### config.mk
export PLATFORM = ihp-sg13g2
export DESIGN_NAME = gprc_writeback
export DESIGN_NICKNAME = d
export VERILOG_FILES = /design/src/rtl/xm23_pkg.sv /design/src/rtl/wb_pend_buf.sv /design/src/rtl/gprc_writeback.sv
export SDC_FILE = /design/constraint.sdc
export NUM_CORES = 1
export LEC_CHECK = 0
export BUFFER_PORTS_ARGS = -buffer_cell sg13g2_buf_2
export CAP_MARGIN = 5
export CORE_MARGIN = 17
export CORE_UTILIZATION = 50
export CTS_CLUSTER_SIZE = 4
export DETAILED_ROUTE_END_ITERATION = 7
export PLACE_DENSITY_LB_ADDON = 0.1
export SYNTH_ARGS = -nofsm -noshare
export SYNTH_HDL_FRONTEND = slang
export SYNTH_SLANG_ARGS = --single-unit
export TNS_END_PERCENT = 50
### constraint.sdc
create_clock -name clk -period 1.55 [get_ports clk]
set_input_delay 0.2325 -clock clk [delete_from_list [all_inputs] [get_ports clk]]
set_output_delay 0.2325 -clock clk [all_outputs]
set_load 0.02 [all_outputs]
### src/rtl/xm23_pkg.sv
`default_nettype none
// ============================================================================
//  Module      : xm23_pkg
//  Description : Shared types, register indices, constant-bank table and
//                byte-merge helper for the XM23 write-back path.
//  Revision    : 1.0  initial release
// ============================================================================
package xm23_pkg;

    // One register-file write request as presented by a producer
    typedef struct packed {
        logic        we;
        logic [2:0]  dst;
        logic [15:0] data;
        logic        byte_mode;
    } wb_req_t;

    // Architectural aliases within R0-R7
    localparam int REG_LR = 5;
    localparam int REG_SP = 6;
    localparam int REG_PC = 7;

    // Bank 1 operand constants, index 7 in the MSB slot
    localparam logic [7:0][15:0] CONST_TABLE = {
        16'hFFFF, 16'h0020, 16'h0010, 16'h0008,
        16'h0004, 16'h0002, 16'h0001, 16'h0000
    };

    // Byte mode replaces only the low lane and keeps the old high lane
    function automatic logic [15:0] merge_byte(
        input logic [15:0] old_val,
        input logic [15:0] new_val,
        input logic        byte_mode
    );
        merge_byte = byte_mode ? {old_val[15:8], new_val[7:0]} : new_val;
    endfunction

endpackage : xm23_pkg
`default_nettype wire

### src/rtl/wb_pend_buf.sv
`default_nettype none
// ============================================================================
//  Module      : wb_pend_buf
//  Description : One-entry holding register for a deferred write-back
//                request, with load/drain controls and a valid flag.
//  Revision    : 1.0  initial release
// ============================================================================
module wb_pend_buf
    import xm23_pkg::*;
(
    input  logic    clk,
    input  logic    rst_n,
    input  logic    i_load,
    input  logic    i_drain,
    input  wb_req_t i_req,
    output logic    o_valid,
    output wb_req_t o_req
);

    logic    r_valid;
    wb_req_t r_req;

    // Capture on load, release on drain; load takes precedence
    always_ff @(posedge clk or negedge rst_n) begin
        if (!rst_n) begin
            r_valid <= 1'b0;
            r_req   <= '0;
        end else if (i_load) begin
            r_valid <= 1'b1;
            r_req   <= i_req;
        end else if (i_drain) begin
            r_valid <= 1'b0;
        end
    end

    assign o_valid = r_valid;
    assign o_req   = r_req;

endmodule : wb_pend_buf
`default_nettype wire

### src/rtl/gprc_writeback.sv
`default_nettype none
// ============================================================================
//  Module      : gprc_writeback
//  Description : R0-R7 register file with a single write slot shared by the
//                execute and load ports, a one-entry collision buffer that
//                stalls producers, and a fetch-path PC update on R[PC_IDX].
//                Publishes GPRs (bank 0) and constants (bank 1).
//  Revision    : 1.0  initial release
// ============================================================================
module gprc_writeback
    import xm23_pkg::*;
#(
    parameter int                DATA_W   = 16,
    parameter int                PC_IDX   = REG_PC,
    parameter logic [DATA_W-1:0] PC_RESET = '0
) (
    input  logic                          clk,
    input  logic                          rst_n,
    input  logic                          ex_we,
    input  logic [2:0]                    ex_dst,
    input  logic [DATA_W-1:0]             ex_data,
    input  logic                          ex_byte,
    input  logic                          ld_we,
    input  logic [2:0]                    ld_dst,
    input  logic [DATA_W-1:0]             ld_data,
    input  logic                          ld_byte,
    input  logic                          pc_we,
    input  logic [DATA_W-1:0]             pc_next,
    output logic [1:0][7:0][DATA_W-1:0]   gprc,
    output logic                          stall
);

    logic [7:0][DATA_W-1:0] r_gpr;

    wb_req_t w_ex_req;
    wb_req_t w_ld_req;
    wb_req_t w_commit;
    wb_req_t w_pend_req;
    logic    w_pend_valid;
    logic    w_pend_load;
    logic    w_pend_drain;

    assign w_ex_req = '{we: ex_we, dst: ex_dst, data: ex_data, byte_mode: ex_byte};
    assign w_ld_req = '{we: ld_we, dst: ld_dst, data: ld_data, byte_mode: ld_byte};

    wb_pend_buf u_pend (
        .clk     (clk),
        .rst_n   (rst_n),
        .i_load  (w_pend_load),
        .i_drain (w_pend_drain),
        .i_req   (w_ld_req),
        .o_valid (w_pend_valid),
        .o_req   (w_pend_req)
    );

    // Slot arbitration: pending entry first, then execute, then load
    always_comb begin
        w_commit     = '0;
        w_pend_load  = 1'b0;
        w_pend_drain = 1'b0;
        if (w_pend_valid) begin
            // Producers are stalled, so their requests are ignored this cycle
            w_commit     = w_pend_req;
            w_pend_drain = 1'b1;
        end else if (ex_we) begin
            w_commit    = w_ex_req;
            w_pend_load = ld_we;
        end else if (ld_we) begin
            w_commit = w_ld_req;
        end
    end

    // Register file: GPR commit beats the fetch-path PC update
    always_ff @(posedge clk or negedge rst_n) begin
        if (!rst_n) begin
            for (int i = 0; i < 8; i++) begin
                r_gpr[i] <= (i == PC_IDX) ? PC_RESET : '0;
            end
        end else begin
            for (int i = 0; i < 8; i++) begin
                if (w_commit.we && (int'(w_commit.dst) == i)) begin
                    r_gpr[i] <= merge_byte(r_gpr[i], w_commit.data, w_commit.byte_mode);
                end else if (pc_we && (i == PC_IDX)) begin
                    r_gpr[i] <= pc_next;
                end
            end
        end
    end

    assign gprc[0] = r_gpr;
    assign gprc[1] = CONST_TABLE;
    assign stall   = w_pend_valid;

endmodule : gprc_writeback
`default_nettype wire

### After elaboration in Yosys (flattened, before gate mapping)

Cells that the tools add are included.

| word-level totals | value |
|---|---|
| register bits | 150 |
| logic and storage cells | 60 |
| output and inout bits | 257 |
| input port bits | 61 |

| cells by class | value |
|---|---|
| reduce and logical (&&, ||, !) cells | 19 |
| mux-type cells | 11 |
| eq/ne operators | 8 |
| bitwise logic cells | 1 |

Operator list:

| kind | count |
|---|---|
| two-way mux 21 bit | 3 |
| two-way mux 16 bit | 3 |
| AND reduction 2 bit | 8 |
| equality test 3 bit, second input constant | 4 |
| logical AND 1 bit | 8 |
| equality test 3 x 2 -> 1 bit, second input constant | 2 |
| two-way mux 1 bit | 5 |
| nonzero test 2 bit | 2 |
| equality test 3 x 1 -> 1 bit, second input constant | 1 |
| logical NOT 3 bit | 1 |
| != test 2 bit, second input constant | 1 |
| NOT 1 bit | 1 |

### Longest topological paths before layout

Gate-level depths: netlist (run 1).

| logic depth | value |
|---|---|
| depth in word-level cells | 7 |
| gate-level depth with buffers | 9 |
| depth with buffers taken out | 5 |

### By module

From an unflattened synthesis (run 1), not the netlist that was laid out.

| second synthesis, totals | value |
|---|---|
| cell total of the unflattened synthesis | 628 |
| area total of the unflattened synthesis | 12823.4 µm² |

By module, submodules not included:

| module | cells an instance | area each (µm²) | times used | seq. area each (µm²) |
|---|---|---|---|---|
| gprc_writeback | 581 | 11252.2 | 1 | 6270.6 |
| wb_pend_buf | 47 | 1571.3 | 1 | 1077.8 |

### Worst setup path after synthesis (run 1)

OpenSTA, ideal clock, no wires.

| path | value |
|---|---|
| kind | register -> register |
| from | reg u_pend.r_valid, in the netlist u_pend.o_valid |
| to | reg r_gpr (netlist bit gprc[120]) |
| setup slack | 0.272 ns |
| stages on the path, launching flop included | 10 |
| required time | 1.412 ns |
| path buffers | 4 |
| data arrival time | 1.140 ns |
| period minus slack after synthesis | 1.278 ns |
| setup time | 0.138 ns |
| cell sequence | dfrbpq_1 -> buf_8 -> buf_8 -> nor2b_1 -> a21oi_2 -> nand3b_1 -> buf_8 -> and2_2 -> buf_8 -> a221oi_1 |

| on the way | value |
|---|---|
| longest elaborated chain between the ends | 5 |
| elaborated cells between the ends (all ways) | 8 |
| those cells by class | 2 x eq/ne; 3 x mux; 3 x reduce/logical |

Ends and longest elaborated chain:

| item | RTL line | text |
|---|---|---|
| from (decl) | wb_pend_buf.sv:20 | `logic r_valid;` |
| from (signal assigned) | wb_pend_buf.sv:26 | `r_valid <= 1'b0;` |
| from (signal assigned) | wb_pend_buf.sv:29 | `r_valid <= 1'b1;` |
| from (signal assigned) | wb_pend_buf.sv:32 | `r_valid <= 1'b0;` |
| two-way mux 21 bit * | gprc_writeback.sv:61 | `if (w_pend_valid) begin` |
| equality test 3 x 1 -> 1 bit | gprc_writeback.sv:81 | `if (w_commit.we && (int'(w_commit.dst) == i)) begin` |
| logical AND 1 bit | gprc_writeback.sv:81 |  |
| != test 2 bit (no line) / nonzero test 2 bit (equally long branches) | -- |  |
| AND reduction 2 bit (no line) | -- |  |
| to (signal, indexed assignment) | gprc_writeback.sv:77 | `r_gpr[i] <= (i == PC_IDX) ? PC_RESET : '0;` |
| to (signal, indexed assignment) | gprc_writeback.sv:82 | `r_gpr[i] <= merge_byte(r_gpr[i], w_commit.data, w_commit.byte_mode);` |
| to (signal, indexed assignment) | gprc_writeback.sv:84 | `r_gpr[i] <= pc_next;` |
| to (decl) | gprc_writeback.sv:33 | `logic [7:0][DATA_W-1:0] r_gpr;` |

Mark *: on every way between the ends. The rest lies on a longest branch, timed or not. The select of a mux whose other input is x is not followed.
A chain may end at the register's enable or synchronous reset.

### Worst setup path after layout (run 1)

| path | value |
|---|---|
| from | reg u_pend.r_valid, in the netlist u_pend.o_valid |
| to | reg r_gpr (netlist bit gprc[51]) |

| on the way | value |
|---|---|
| longest elaborated chain between the ends | 3 |

Ends and longest elaborated chain:

| item | RTL line |
|---|---|
| two-way mux 21 bit * | gprc_writeback.sv:61 |
| equality test 3 bit | gprc_writeback.sv:81 |
| logical AND 1 bit | gprc_writeback.sv:81 |

Mark *: on every way between the ends. The rest lies on a longest branch, timed or not.

==> results by group, run 1 <==
Drt
  • WL/cell: about 33 µm
  • Routed WL: 29.30 mm
  • Number of DRC markers in iteration 0: about 180
  • Via density: between 5 and 6
  • Post-route ant nets: 0
  • TritonRoute pass-1 iters: 4
  • Number of vias in the routed layout: roughly 4,700
  • DRC errors left: 0

Placement
  • Post-DP HPWL: roughly 23 mm
  • Port Buffers: 189
  • Placer Congestion: between 0.6 and 0.7
  • Inst Count DP: 824
  • Placed instance area: roughly 15,000 µm²

Pwr
  • Maximum VDD drop: 17,540 µV
  • Pwr Density: between 900 and 1000 nW/µm²
  • Leakage: ~670 nW

GRT
  • GRT Metal3 Usage: around 17%
  • Metal2 GRT Util: between 20% and 30%
  • Initial antenna violation count: 0
  • Metal4 Track Usage GR: 0.02371%
  • Busiest layer in global routing: Metal2
  • Largest net degree at the start of global routing: 17
  • Gr ovfl total: 0
  • Vias in the first global route: roughly 5,400
  • Total Routing Usage GR: roughly a tenth
  • First-pass GRT wire length: 41.81 mm

Clocking
  • CTS buffer count: 49
  • H-tree depth: 5
  • Clk slew on worst S/H paths: roughly 0.03 ns
  • Root Driver: buf_8
  • TritonCTS clock tree: done
  • Num Clock Sinks: 150
  • Worst skew pair latency: ~0.36 ns
  • Clk buf depth: 3
  • Hold buffer count at cts: 0

Yosys
  • Synth top area share: 57.74%
  • Synth cell types: 29
  • Post-synthesis mux area share: between 20% and 30%
  • Post-synth top cells: 151 x buf_1, 150 x dfrbpq_1, 148 x mux2_1
  • Mean Syn Cell Area: around 21 µm²
  • Largest family of logic cells by synthesized area: multiplexers
  • YS warnings: 1
  • Synth Register Bits: 150
  • Largest cells by area after synthesis: dfrbpq_1 58%, mux2_1 21%, buf_1 8.6%
  • Compound-Gate Fraction of Synth Area: 4.443%
  • Synth area leader: dfrbpq_1
  • Synth Instances: ~610
  • Most frequent cell after synthesis: buf_1
  • Area share of and/or/nand/nor cells after synthesis: under 10%
  • Seq/Total Area, Yosys: 57.74%
  • Xor and xnor area share after synthesis: 0%
  • Synthesized cell area: approximately 13,000 µm²
  • Top_reg_cell synth: dfrbpq_1

Floorplan
  • Core Area: ~25,000 µm²
  • Starting Density: between 50% and 60%
  • Die width: around 190 µm
  • I/O pin cnt: around 320
  • Die Ht: 193.5 µm
  • Die area: 37,460 µm²
  • # Taps: 0
  • Core Rows: 41

Cells and area
  • Non-Filler Instances: slightly below 900
  • Ant diodes: 0
  • Finished Core Util: 65.36%
  • Final Instance Area: between 15,000 and 20,000 µm²
  • Share of post-route cells with drive strength above 1: a little over 30%
  • Fillers: 1,126
  • Synthesis-to-finish area growth: 26.46%
  • Nets: between 900 and 1,000

Setup path
  • CP Data Required Time: around 1.8 ns
  • Worst-path cell chain: buf_1, nor2b_1, a221oi_1, buf_1, nand2b_1, nor2_1, buf_2, mux2_1
  • Arrival @ worst endpoint: around 1.7 ns
  • Most used cell, CP: buf_1
  • WS Path Type: reg2reg
  • Crit. End Element: flip-flop
  • Critical-path top delay cell: a221oi_1
  • CP max FO: 8
  • Crit path launch type: flip-flop
  • R2r setup slk: roughly 0.12 ns
  • Max incr delay on CP: 0.29 ns

Timing
  • Final Skew: approximately 0.0046 ns
  • F_max: about 700 MHz
  • Max-fanout violation count: 1
  • Post-route clock period utilization: roughly 92%
  • Rel. slew slack: between 80% and 90%
  • RSZ-0062 raised after global routing: no
  • Final min period: 1.429 ns
  • Total Neg Setup Slack: 0 ns
  • Worst slew pin tran: ~0.5 ns
  • Hold Violations, Final: 0
  • Final slew viol count: 0
  • Final setup violation count: 0

Hold path
  • Worst Hold Class: in2reg

Outcome
  • Status: finished, violations left
  • Violated checks: fanout limit

Job
  • Max cap viols: 0
[routing by layer]
layer / routed length, µm / up-vias / share of wire, %
Metal4: 144 / 0 / 0.49
Metal5: 0 / - / 0
Metal1: - / 2470 / -
Metal2: 15080 / 2231 / 51
Metal3: 14070 / 38 / 48
[area by class of cell]
type	instances	area, µm²	share of cell area, %
clock buffer	49	1504	9.346
clock inverter	10	54.43	0.3382
inverter	19	103.4	0.6426
multi-input combinational	262	3817	23.72
sequential	150	7348	45.66
tie	128	929.0	5.772
timing repair buffer	267	2337	14.52
[power breakdown]
part           switching [mW]  internal [mW]
Clock                    1.33           3.07
Combinational            1.68           1.42
Sequential              0.496           7.04
Total                    3.51           11.5
[sequential cells by signal, summed over array words and instances, names as in the netlist]
signal and cells:
gprc 128, u_pend.o_req 21, u_pend.o_valid 1
[final timing paths]
check | start | to | depth (start not counted)
hold / removal | pc_next[15] | gprc[127] | 3
setup / recovery | u_pend.o_valid | gprc[51] | 8
min in group asynchronous | rst_n | gprc[77] | 1
setup reg to reg | u_pend.o_valid | gprc[51] | 8
hold reg to reg | u_pend.o_req[20] | u_pend.o_req[20] | 1
max in group asynchronous | rst_n | gprc[16] | 3
[cell families (layout without fill, tap and decap cells)]
family | count (synthesis) | after routing
buffers and inverters | 195 | 345
flip-flops | 150 | 150
AO/OA/AOI/OAI | 51 | 51
AND/OR/NAND/NOR | 63 | 63
other | 2 | 128
multiplexers | 148 | 148
[worst max-delay path: cells and delay by family (launching register included)]
kind            cells  cell delay (ns)
compound gates      1             0.29
flops               1             0.24
simple gates        3             0.20
buf+inv             3             0.42
mux                 1             0.16
[stage by stage]
| step | hold slack, ns | total power, mW | worst slack (ns) |
|---|---|---|---|
| after global placement | 0.2839 | 10.64 | 0.06488 |
| after CTS | 0.02452 | 15.12 | 0.08026 |
| after global routing | 0.02859 | 15.57 | 0.0004904 |
| after floorplan | 0.2723 | 9.291 | 0.2722 |
| after detailed placement | 0.2937 | 10.70 | 0.01277 |
| final | 0.05316 | 15.04 | 0.1209 |
[timing repair]
action                                  CTS  global route
hold endpoints to repair                  0             0
resized for setup                         0             4
endpoints found under the setup margin    0            37
setup buffers                             0             2
[cell usage in the layout (no fill, tap or decap)]
cell type  netlist  routed
nor2_1          19      19
inv_1           19      29
o21ai_1         16      16
nand3b_1         5       5
a21o_1           2       2
nand2b_2         0       1
buf_2           12     220
buf_8            4      33
nor2b_1          6       6
a22oi_1         17      17
or2_2            0       1
or4_1            1       1
buf_16           1      16
dfrbpq_1       150     150
tielo            1     106
nor4_2           0       1
a21oi_2          2       2
and2_1           3       3
mux2_1         148     148
and2_2           1       1
nor3_2           1       1
and3_1           1       1
or3_1            1       1
tiehi            1      22
a221oi_1        10      10
a21oi_1          4       4
or2_1            2       1
nand2_1         17      17
nand2b_1         5       4
buf_1          151      47
(Power assumes the default switching activity.)
==> run 2: changes to the inputs <==
--- a/config.mk
+++ b/config.mk
@@ -11,6 +11,7 @@
 export CORE_UTILIZATION = 50
 export CTS_CLUSTER_SIZE = 4
 export DETAILED_ROUTE_END_ITERATION = 7
+export GPL_TIMING_DRIVEN = 0
 export PLACE_DENSITY_LB_ADDON = 0.1
 export SYNTH_ARGS = -nofsm -noshare
 export SYNTH_HDL_FRONTEND = slang
==> results by group, run 2 (same netlist as run 1, synthesis figures left out) <==
Job
  • Max cap viols: 0

Cells and area
  • Nets: 1,076
  • Fillers: ~1,000
  • Largest register FFs: between 100 and 150
  • Ant diodes: 0
  • Synthesis-to-finish area growth: 35.93%
  • Most frequent cells in the layout: 207 x buf_2, 179 x buf_1, 150 x dfrbpq_1
  • Non-Filler Instances: 1,023
  • Share of post-route cells with drive strength above 1: 27.37%
  • Commonest non-fill, non-tap cell in the layout: buf_2

GRT
  • Total Routing Usage GR: between 10 and 15%
  • GRT Metal3 Usage: approximately 18%
  • Gr ovfl total: 0
  • Busiest layer in global routing: Metal2
  • Largest net degree at the start of global routing: 17
  • Vias in the first global route: 5,767
  • First-pass GRT wire length: approximately 45 mm
  • Initial antenna violation count: 0
  • Metal4 Track Usage GR: 0%
  • Metal2 GRT Util: between 20% and 30%

Clocking
  • Clk slew on worst S/H paths: approximately 0.03 ns
  • TritonCTS clock tree: done
  • CTS buffer count: 49
  • Clk buf depth: 3
  • Worst skew pair latency: around 0.38 ns
  • H-tree depth: 5
  • Root Driver: buf_8
  • Num Clock Sinks: 150

Placement
  • Port Buffers: about 190
  • Post-DP HPWL: roughly 24 mm
  • Inst Count DP: 960
  • Placer Congestion: between 0.6 and 0.7

Drt
  • WL/cell: slightly above 30 µm
  • DRT Metal2 WL: roughly 16 mm
  • Metal3 WL post-DR: 14.81 mm
  • DRC errors left: 0
  • TritonRoute pass-1 iters: 4
  • Post-route ant nets: 0
  • Number of vias in the routed layout: about 5,300
  • Via density: around 5.2
  • Wire length on Metal4: 421 µm
  • Routed WL: 31.14 mm
  • Number of DRC markers in iteration 0: around 240

Setup path
  • Worst-path cell chain: buf_8, buf_8, buf_2, nor2b_2, a21oi_2, nand3b_1, buf_8, buf_4, and2_2, buf_8, a221oi_1
  • Critical-path top delay cell: dfrbpq_1
  • CP max FO: 8
  • Arrival @ worst endpoint: around 1.7 ns
  • Crit path launch type: flip-flop
  • Beginning of the critical path: u_pend.o_valid
  • Worst R2R Path Depth: 11
  • Worst Setup EP: gprc[123]
  • WS Path Type: reg2reg
  • Critical path depth: 11
  • Max incr delay on CP: about 0.19 ns
  • CP top delay family: buffers and inverters
  • Crit. End Element: flip-flop
  • R2r setup slk: 0.05 ns
  • CP Data Required Time: approximately 1.8 ns
  • FF-to-FF Start: u_pend.o_valid
  • Sum of buffers and inverters on the critical path: 6
  • Most used cell, CP: buf_8
  • RR Endpoint: gprc[123]

Timing
  • Final Skew: between 0.02 and 0.025 ns
  • F_max: 666.5 MHz
  • RSZ-0062 raised after global routing: yes
  • Post-route clock period utilization: between 90% and 100%
  • Total Neg Setup Slack: 0 ns
  • Rel. slew slack: 89.58%
  • Final setup violation count: 0
  • Final min period: 1.500 ns
  • Hold Violations, Final: 0
  • Final slew viol count: 0
  • Worst slew pin tran: around 0.26 ns
  • Max-fanout violation count: 1

Floorplan
  • # Taps: 0
  • Core Area: ~25,000 µm²
  • Core Rows: between 40 and 50
  • I/O pin cnt: between 300 and 400
  • Die Ht: roughly 190 µm
  • Starting Density: 51.68%
  • Die width: 193.5 µm
  • Die area: approximately 37,000 µm²

Pwr
  • Pwr Density: about 880 nW/µm²
  • Maximum VDD drop: 8255 µV
  • Leakage: 611.8 nW

Outcome
  • Violated checks: fanout limit
  • Status: finished, violations left

Hold path
  • Worst Hold Class: in2reg
==> run 2: changes by cell type in the layout (fill, tap and decap cells not counted), moves of 2 or more <==
| cell | change |
|---|---|
| buf_2 | -13 |
| buf_4 | +10 |
| dlygate4sd3_1 | +2 |
| buf_1 | +132 |
| buf_8 | +6 |
==> run 2: through the flow <==
step	power, mW	hold WS [ns]	instance area (µm²)	setup WS (ns)	util (%)
detailed placement	10.77	0.2934	15610	-0.3082	63.41
finish	15.18	0.04005	17300	0.04958	70.25
global placement	10.70	0.2846	15340	-0.6668	62.29
floorplan	9.291	0.2723	13640	0.2722	-
CTS	15.20	0.02934	17190	0.01482	69.81
global route	15.72	0.002181	17300	-0.02531	70.25
==> run 2: report_power, final <==
part           internal (mW)  switching, mW  total [mW]
Sequential              7.04          0.456        7.49
Clock                   3.08           1.34        4.42
Combinational           1.50           1.76        3.27
Total                   11.6           3.56        15.2
==> run 2: worst min-delay path: stages <==
cell      delay, ns
buf_2          0.06
inv_1          0.03
a221oi_1       0.06
==> run 2: final cells by class <==
| cell class | instances | area, µm² | share of cell area, % |
|---|---|---|---|
| sequential | 150 | 7348 | 42.48 |
| multi-input combinational | 262 | 3817 | 22.07 |
| timing repair buffer | 229 | 2030 | 11.74 |
| buffer | 176 | 1511 | 8.737 |
| clock buffer | 49 | 1504 | 8.695 |
| tie | 128 | 929.0 | 5.370 |
| inverter | 19 | 103.4 | 0.5979 |
| clock inverter | 10 | 54.43 | 0.3147 |
==> run 2: timing repair <==
| action | 4_1_cts | 5_1_grt |
|---|---|---|
| endpoints found under the setup margin | 26 | 53 |
| hold buffers | 0 | 2 |
| gates cloned | 0 | 0 |
| pin swaps | 0 | 3 |
| gates resized for setup | 3 | 17 |
| hold endpoints to repair | 0 | 2 |
| setup buffers | 1 | 1 |
==> run 2: metal layers <==
layer,vias to the layer above,share of wire (%)
Metal1,2761,-
Metal2,2468,51
Metal3,59,48
Metal4,0,1.4
Metal5,-,0
==> run 2: worst min path at each step <==
stage / end / depth (start not counted) / slack (ns) / start
after floorplan: u_pend.o_req[20] / 1 / 0.27 / u_pend.o_req[20]
after detailed placement: gprc[125] / 2 / 0.29 / gprc[125]
final: gprc[127] / 3 / 0.04 / pc_next[15]
after CTS: gprc[122] / 3 / 0.03 / pc_next[10]
after global placement: u_pend.o_req[20] / 1 / 0.28 / u_pend.o_req[20]
after global routing: gprc[127] / 3 / 0.002 / pc_next[15]
==> run 3: changes to the inputs <==
--- a/config.mk
+++ b/config.mk
@@ -9,6 +9,7 @@
 export CAP_MARGIN = 5
 export CORE_MARGIN = 17
 export CORE_UTILIZATION = 50
+export CTS_BUF_LIST = sg13g2_buf_2 sg13g2_buf_4 sg13g2_buf_8
 export CTS_CLUSTER_SIZE = 4
 export DETAILED_ROUTE_END_ITERATION = 7
 export GPL_TIMING_DRIVEN = 0
==> results by group, run 3 (same netlist as run 1, synthesis figures left out) <==
Outcome
  • Status: finished, violations left
  • Violated checks: fanout limit

Setup path
  • Crit path launch type: flip-flop
  • CP max FO: 8
  • WS Path Type: reg2reg
  • R2r setup slk: 0.09 ns
  • Worst-path cell chain: buf_8, buf_8, buf_4, nor2b_2, a21oi_2, buf_2, or2_1, nand2b_1, buf_2, mux2_1
  • Critical-path top delay cell: dfrbpq_1
  • Worst R2R Path Depth: 10
  • RR Endpoint: gprc[9]
  • Max incr delay on CP: 0.19 ns
  • Sum of buffers and inverters on the critical path: 5
  • CP top delay family: buffers and inverters
  • FF-to-FF Start: u_pend.o_valid
  • CP Data Required Time: between 1.5 and 2 ns
  • Crit. End Element: flip-flop
  • Arrival @ worst endpoint: 1.64 ns

GRT
  • Vias in the first global route: between 5,000 and 6,000
  • Initial antenna violation count: 0
  • Gr ovfl total: 0
  • Total Routing Usage GR: 10.71%
  • First-pass GRT wire length: about 44 mm
  • Largest net degree at the start of global routing: 17

Placement
  • Placer Congestion: ~0.67
  • Post-DP HPWL: 24.15 mm
  • Inst Count DP: 960
  • Placed instance area: ~16,000 µm²
  • Port Buffers: between 150 and 200

Cells and area
  • Final Instance Area: about 17,000 µm²
  • Most frequent cells in the layout: 204 x buf_2, 182 x buf_1, 150 x dfrbpq_1
  • Largest register FFs: roughly 130
  • Synthesis-to-finish area growth: 33.05%
  • Ant diodes: 0
  • Nets: around 1,100
  • Share of post-route cells with drive strength above 1: between 20% and 30%
  • Non-Filler Instances: between 1,000 and 1,500
  • Commonest non-fill, non-tap cell in the layout: buf_2

Clocking
  • CTS buffer count: ~50
  • Num Clock Sinks: 150
  • Clk buf depth: 3
  • Worst skew pair latency: roughly 0.30 ns
  • Hold buffer count at cts: 0
  • Clk slew on worst S/H paths: ~0.030 ns
  • H-tree depth: 5
  • Root Driver: buf_8
  • TritonCTS clock tree: done

Pwr
  • Leakage: between 600 and 700 nW
  • P_int: roughly 11 mW
  • Sw Pwr: 3.389 mW
  • Clock power frac: around a quarter
  • Comb pwr share: a little under a quarter
  • Maximum VDD drop: 14,340 µV
  • Sw Share: a little under a quarter
  • Reg power frac: a little over half
  • Pwr Density: ~840 nW/µm²
  • Total power: 14.26 mW

Timing
  • Final setup violation count: 0
  • Hold Violations, Final: 0
  • Final min period: between 1 and 1.5 ns
  • Rel. slew slack: between 80% and 90%
  • Post-route clock period utilization: a little over nine tenths
  • Final slew viol count: 0
  • Worst slew pin tran: around 0.26 ns
  • Final hold slack: about 0.12 ns
  • F_max: 683.3 MHz
  • Max-fanout violation count: 1
  • Final Skew: 0.005964 ns

Floorplan
  • Core Area: between 20,000 and 25,000 µm²
  • I/O pin cnt: 318
  • Die area: roughly 37,000 µm²
  • # Taps: 0
  • Die Ht: 193.5 µm
  • Core Rows: between 40 and 50
  • Die width: roughly 190 µm
  • Starting Density: 51.68%

Drt
  • Number of vias in the routed layout: ~5,300
  • Number of DRC markers in iteration 0: 227
  • TritonRoute pass-1 iters: 4
  • DRC errors left: 0
  • Post-route ant nets: 0
  • Routed WL: approximately 31 mm
  • Via density: 5.140
  • WL/cell: around 30 µm

Job
  • Max cap viols: 0

Hold path
  • Hold depth: 3
  • HP Start: pc_next[10]
  • Worst Hold Class: in2reg
  • Hold path endpoint: gprc[122]
run 3: per-layer routing:
layer / GRT usage (%) / part of all wire, % / wire length, µm / vias up
Metal1: - / - / - / 2761
Metal5: 0 / 0 / 0 / -
Metal4: 0 / 1.2 / 385 / 0
Metal2: 24.85 / 50 / 15550 / 2431
Metal3: 18.61 / 48 / 14910 / 61
run 3: worst max-delay path by stage:
stage                endpoint      startpoint  slack [ns]  cells after the start
detailed placement  gprc[127]           ex_we       -0.31                     11
finish                gprc[9]  u_pend.o_valid        0.09                     10
global placement    gprc[100]           rst_n       -0.67                      1
global route        gprc[121]  u_pend.o_valid       -0.01                     10
CTS                 gprc[121]  u_pend.o_valid       0.009                     11
floorplan           gprc[120]  u_pend.o_valid        0.27                      9
run 3: power by group through the flow:
stage	clock, mW	combinational (mW)	sequential [mW]
detailed placement	0	3.24	7.53
global route	3.73	3.48	7.59
floorplan	0	1.15	8.14
CTS	3.53	3.27	7.50
global placement	0	3.18	7.52
finish	3.51	3.26	7.48
run 3: worst min-delay path: stages:
cell,delay [ns]
buf_2,0.06
inv_1,0.03
a221oi_1,0.06
run 3: final cells by class:
cell class              count  area [µm²]
fillers                  1066        7691
flip-flops and latches    150        7348
multi-input cells         262        3823
repair buffers            228        2012
plain buffers             176        1506
clock buffers              49        1156
tie cells                 128       929.0
inverters                  19       103.4
clock inverters            10       54.43
run 3: repair_timing:
action | CTS | global route
gates resized for setup | 4 | 17
pin swaps | 0 | 4
setup endpoints to repair | 31 | 100
setup buffers | 1 | 2
run 3: per-stage QoR:
step	setup slack [ns]	util (%)	setup TNS, ns
6_report	0.08651	68.76	0
3_5_place_dp	-0.3082	63.41	-23.15
4_1_cts	0.008766	68.40	0
3_3_place_gp	-0.6668	62.29	-93.10
2_1_floorplan	0.2722	-	0
5_1_grt	-0.01201	68.76	-0.02454
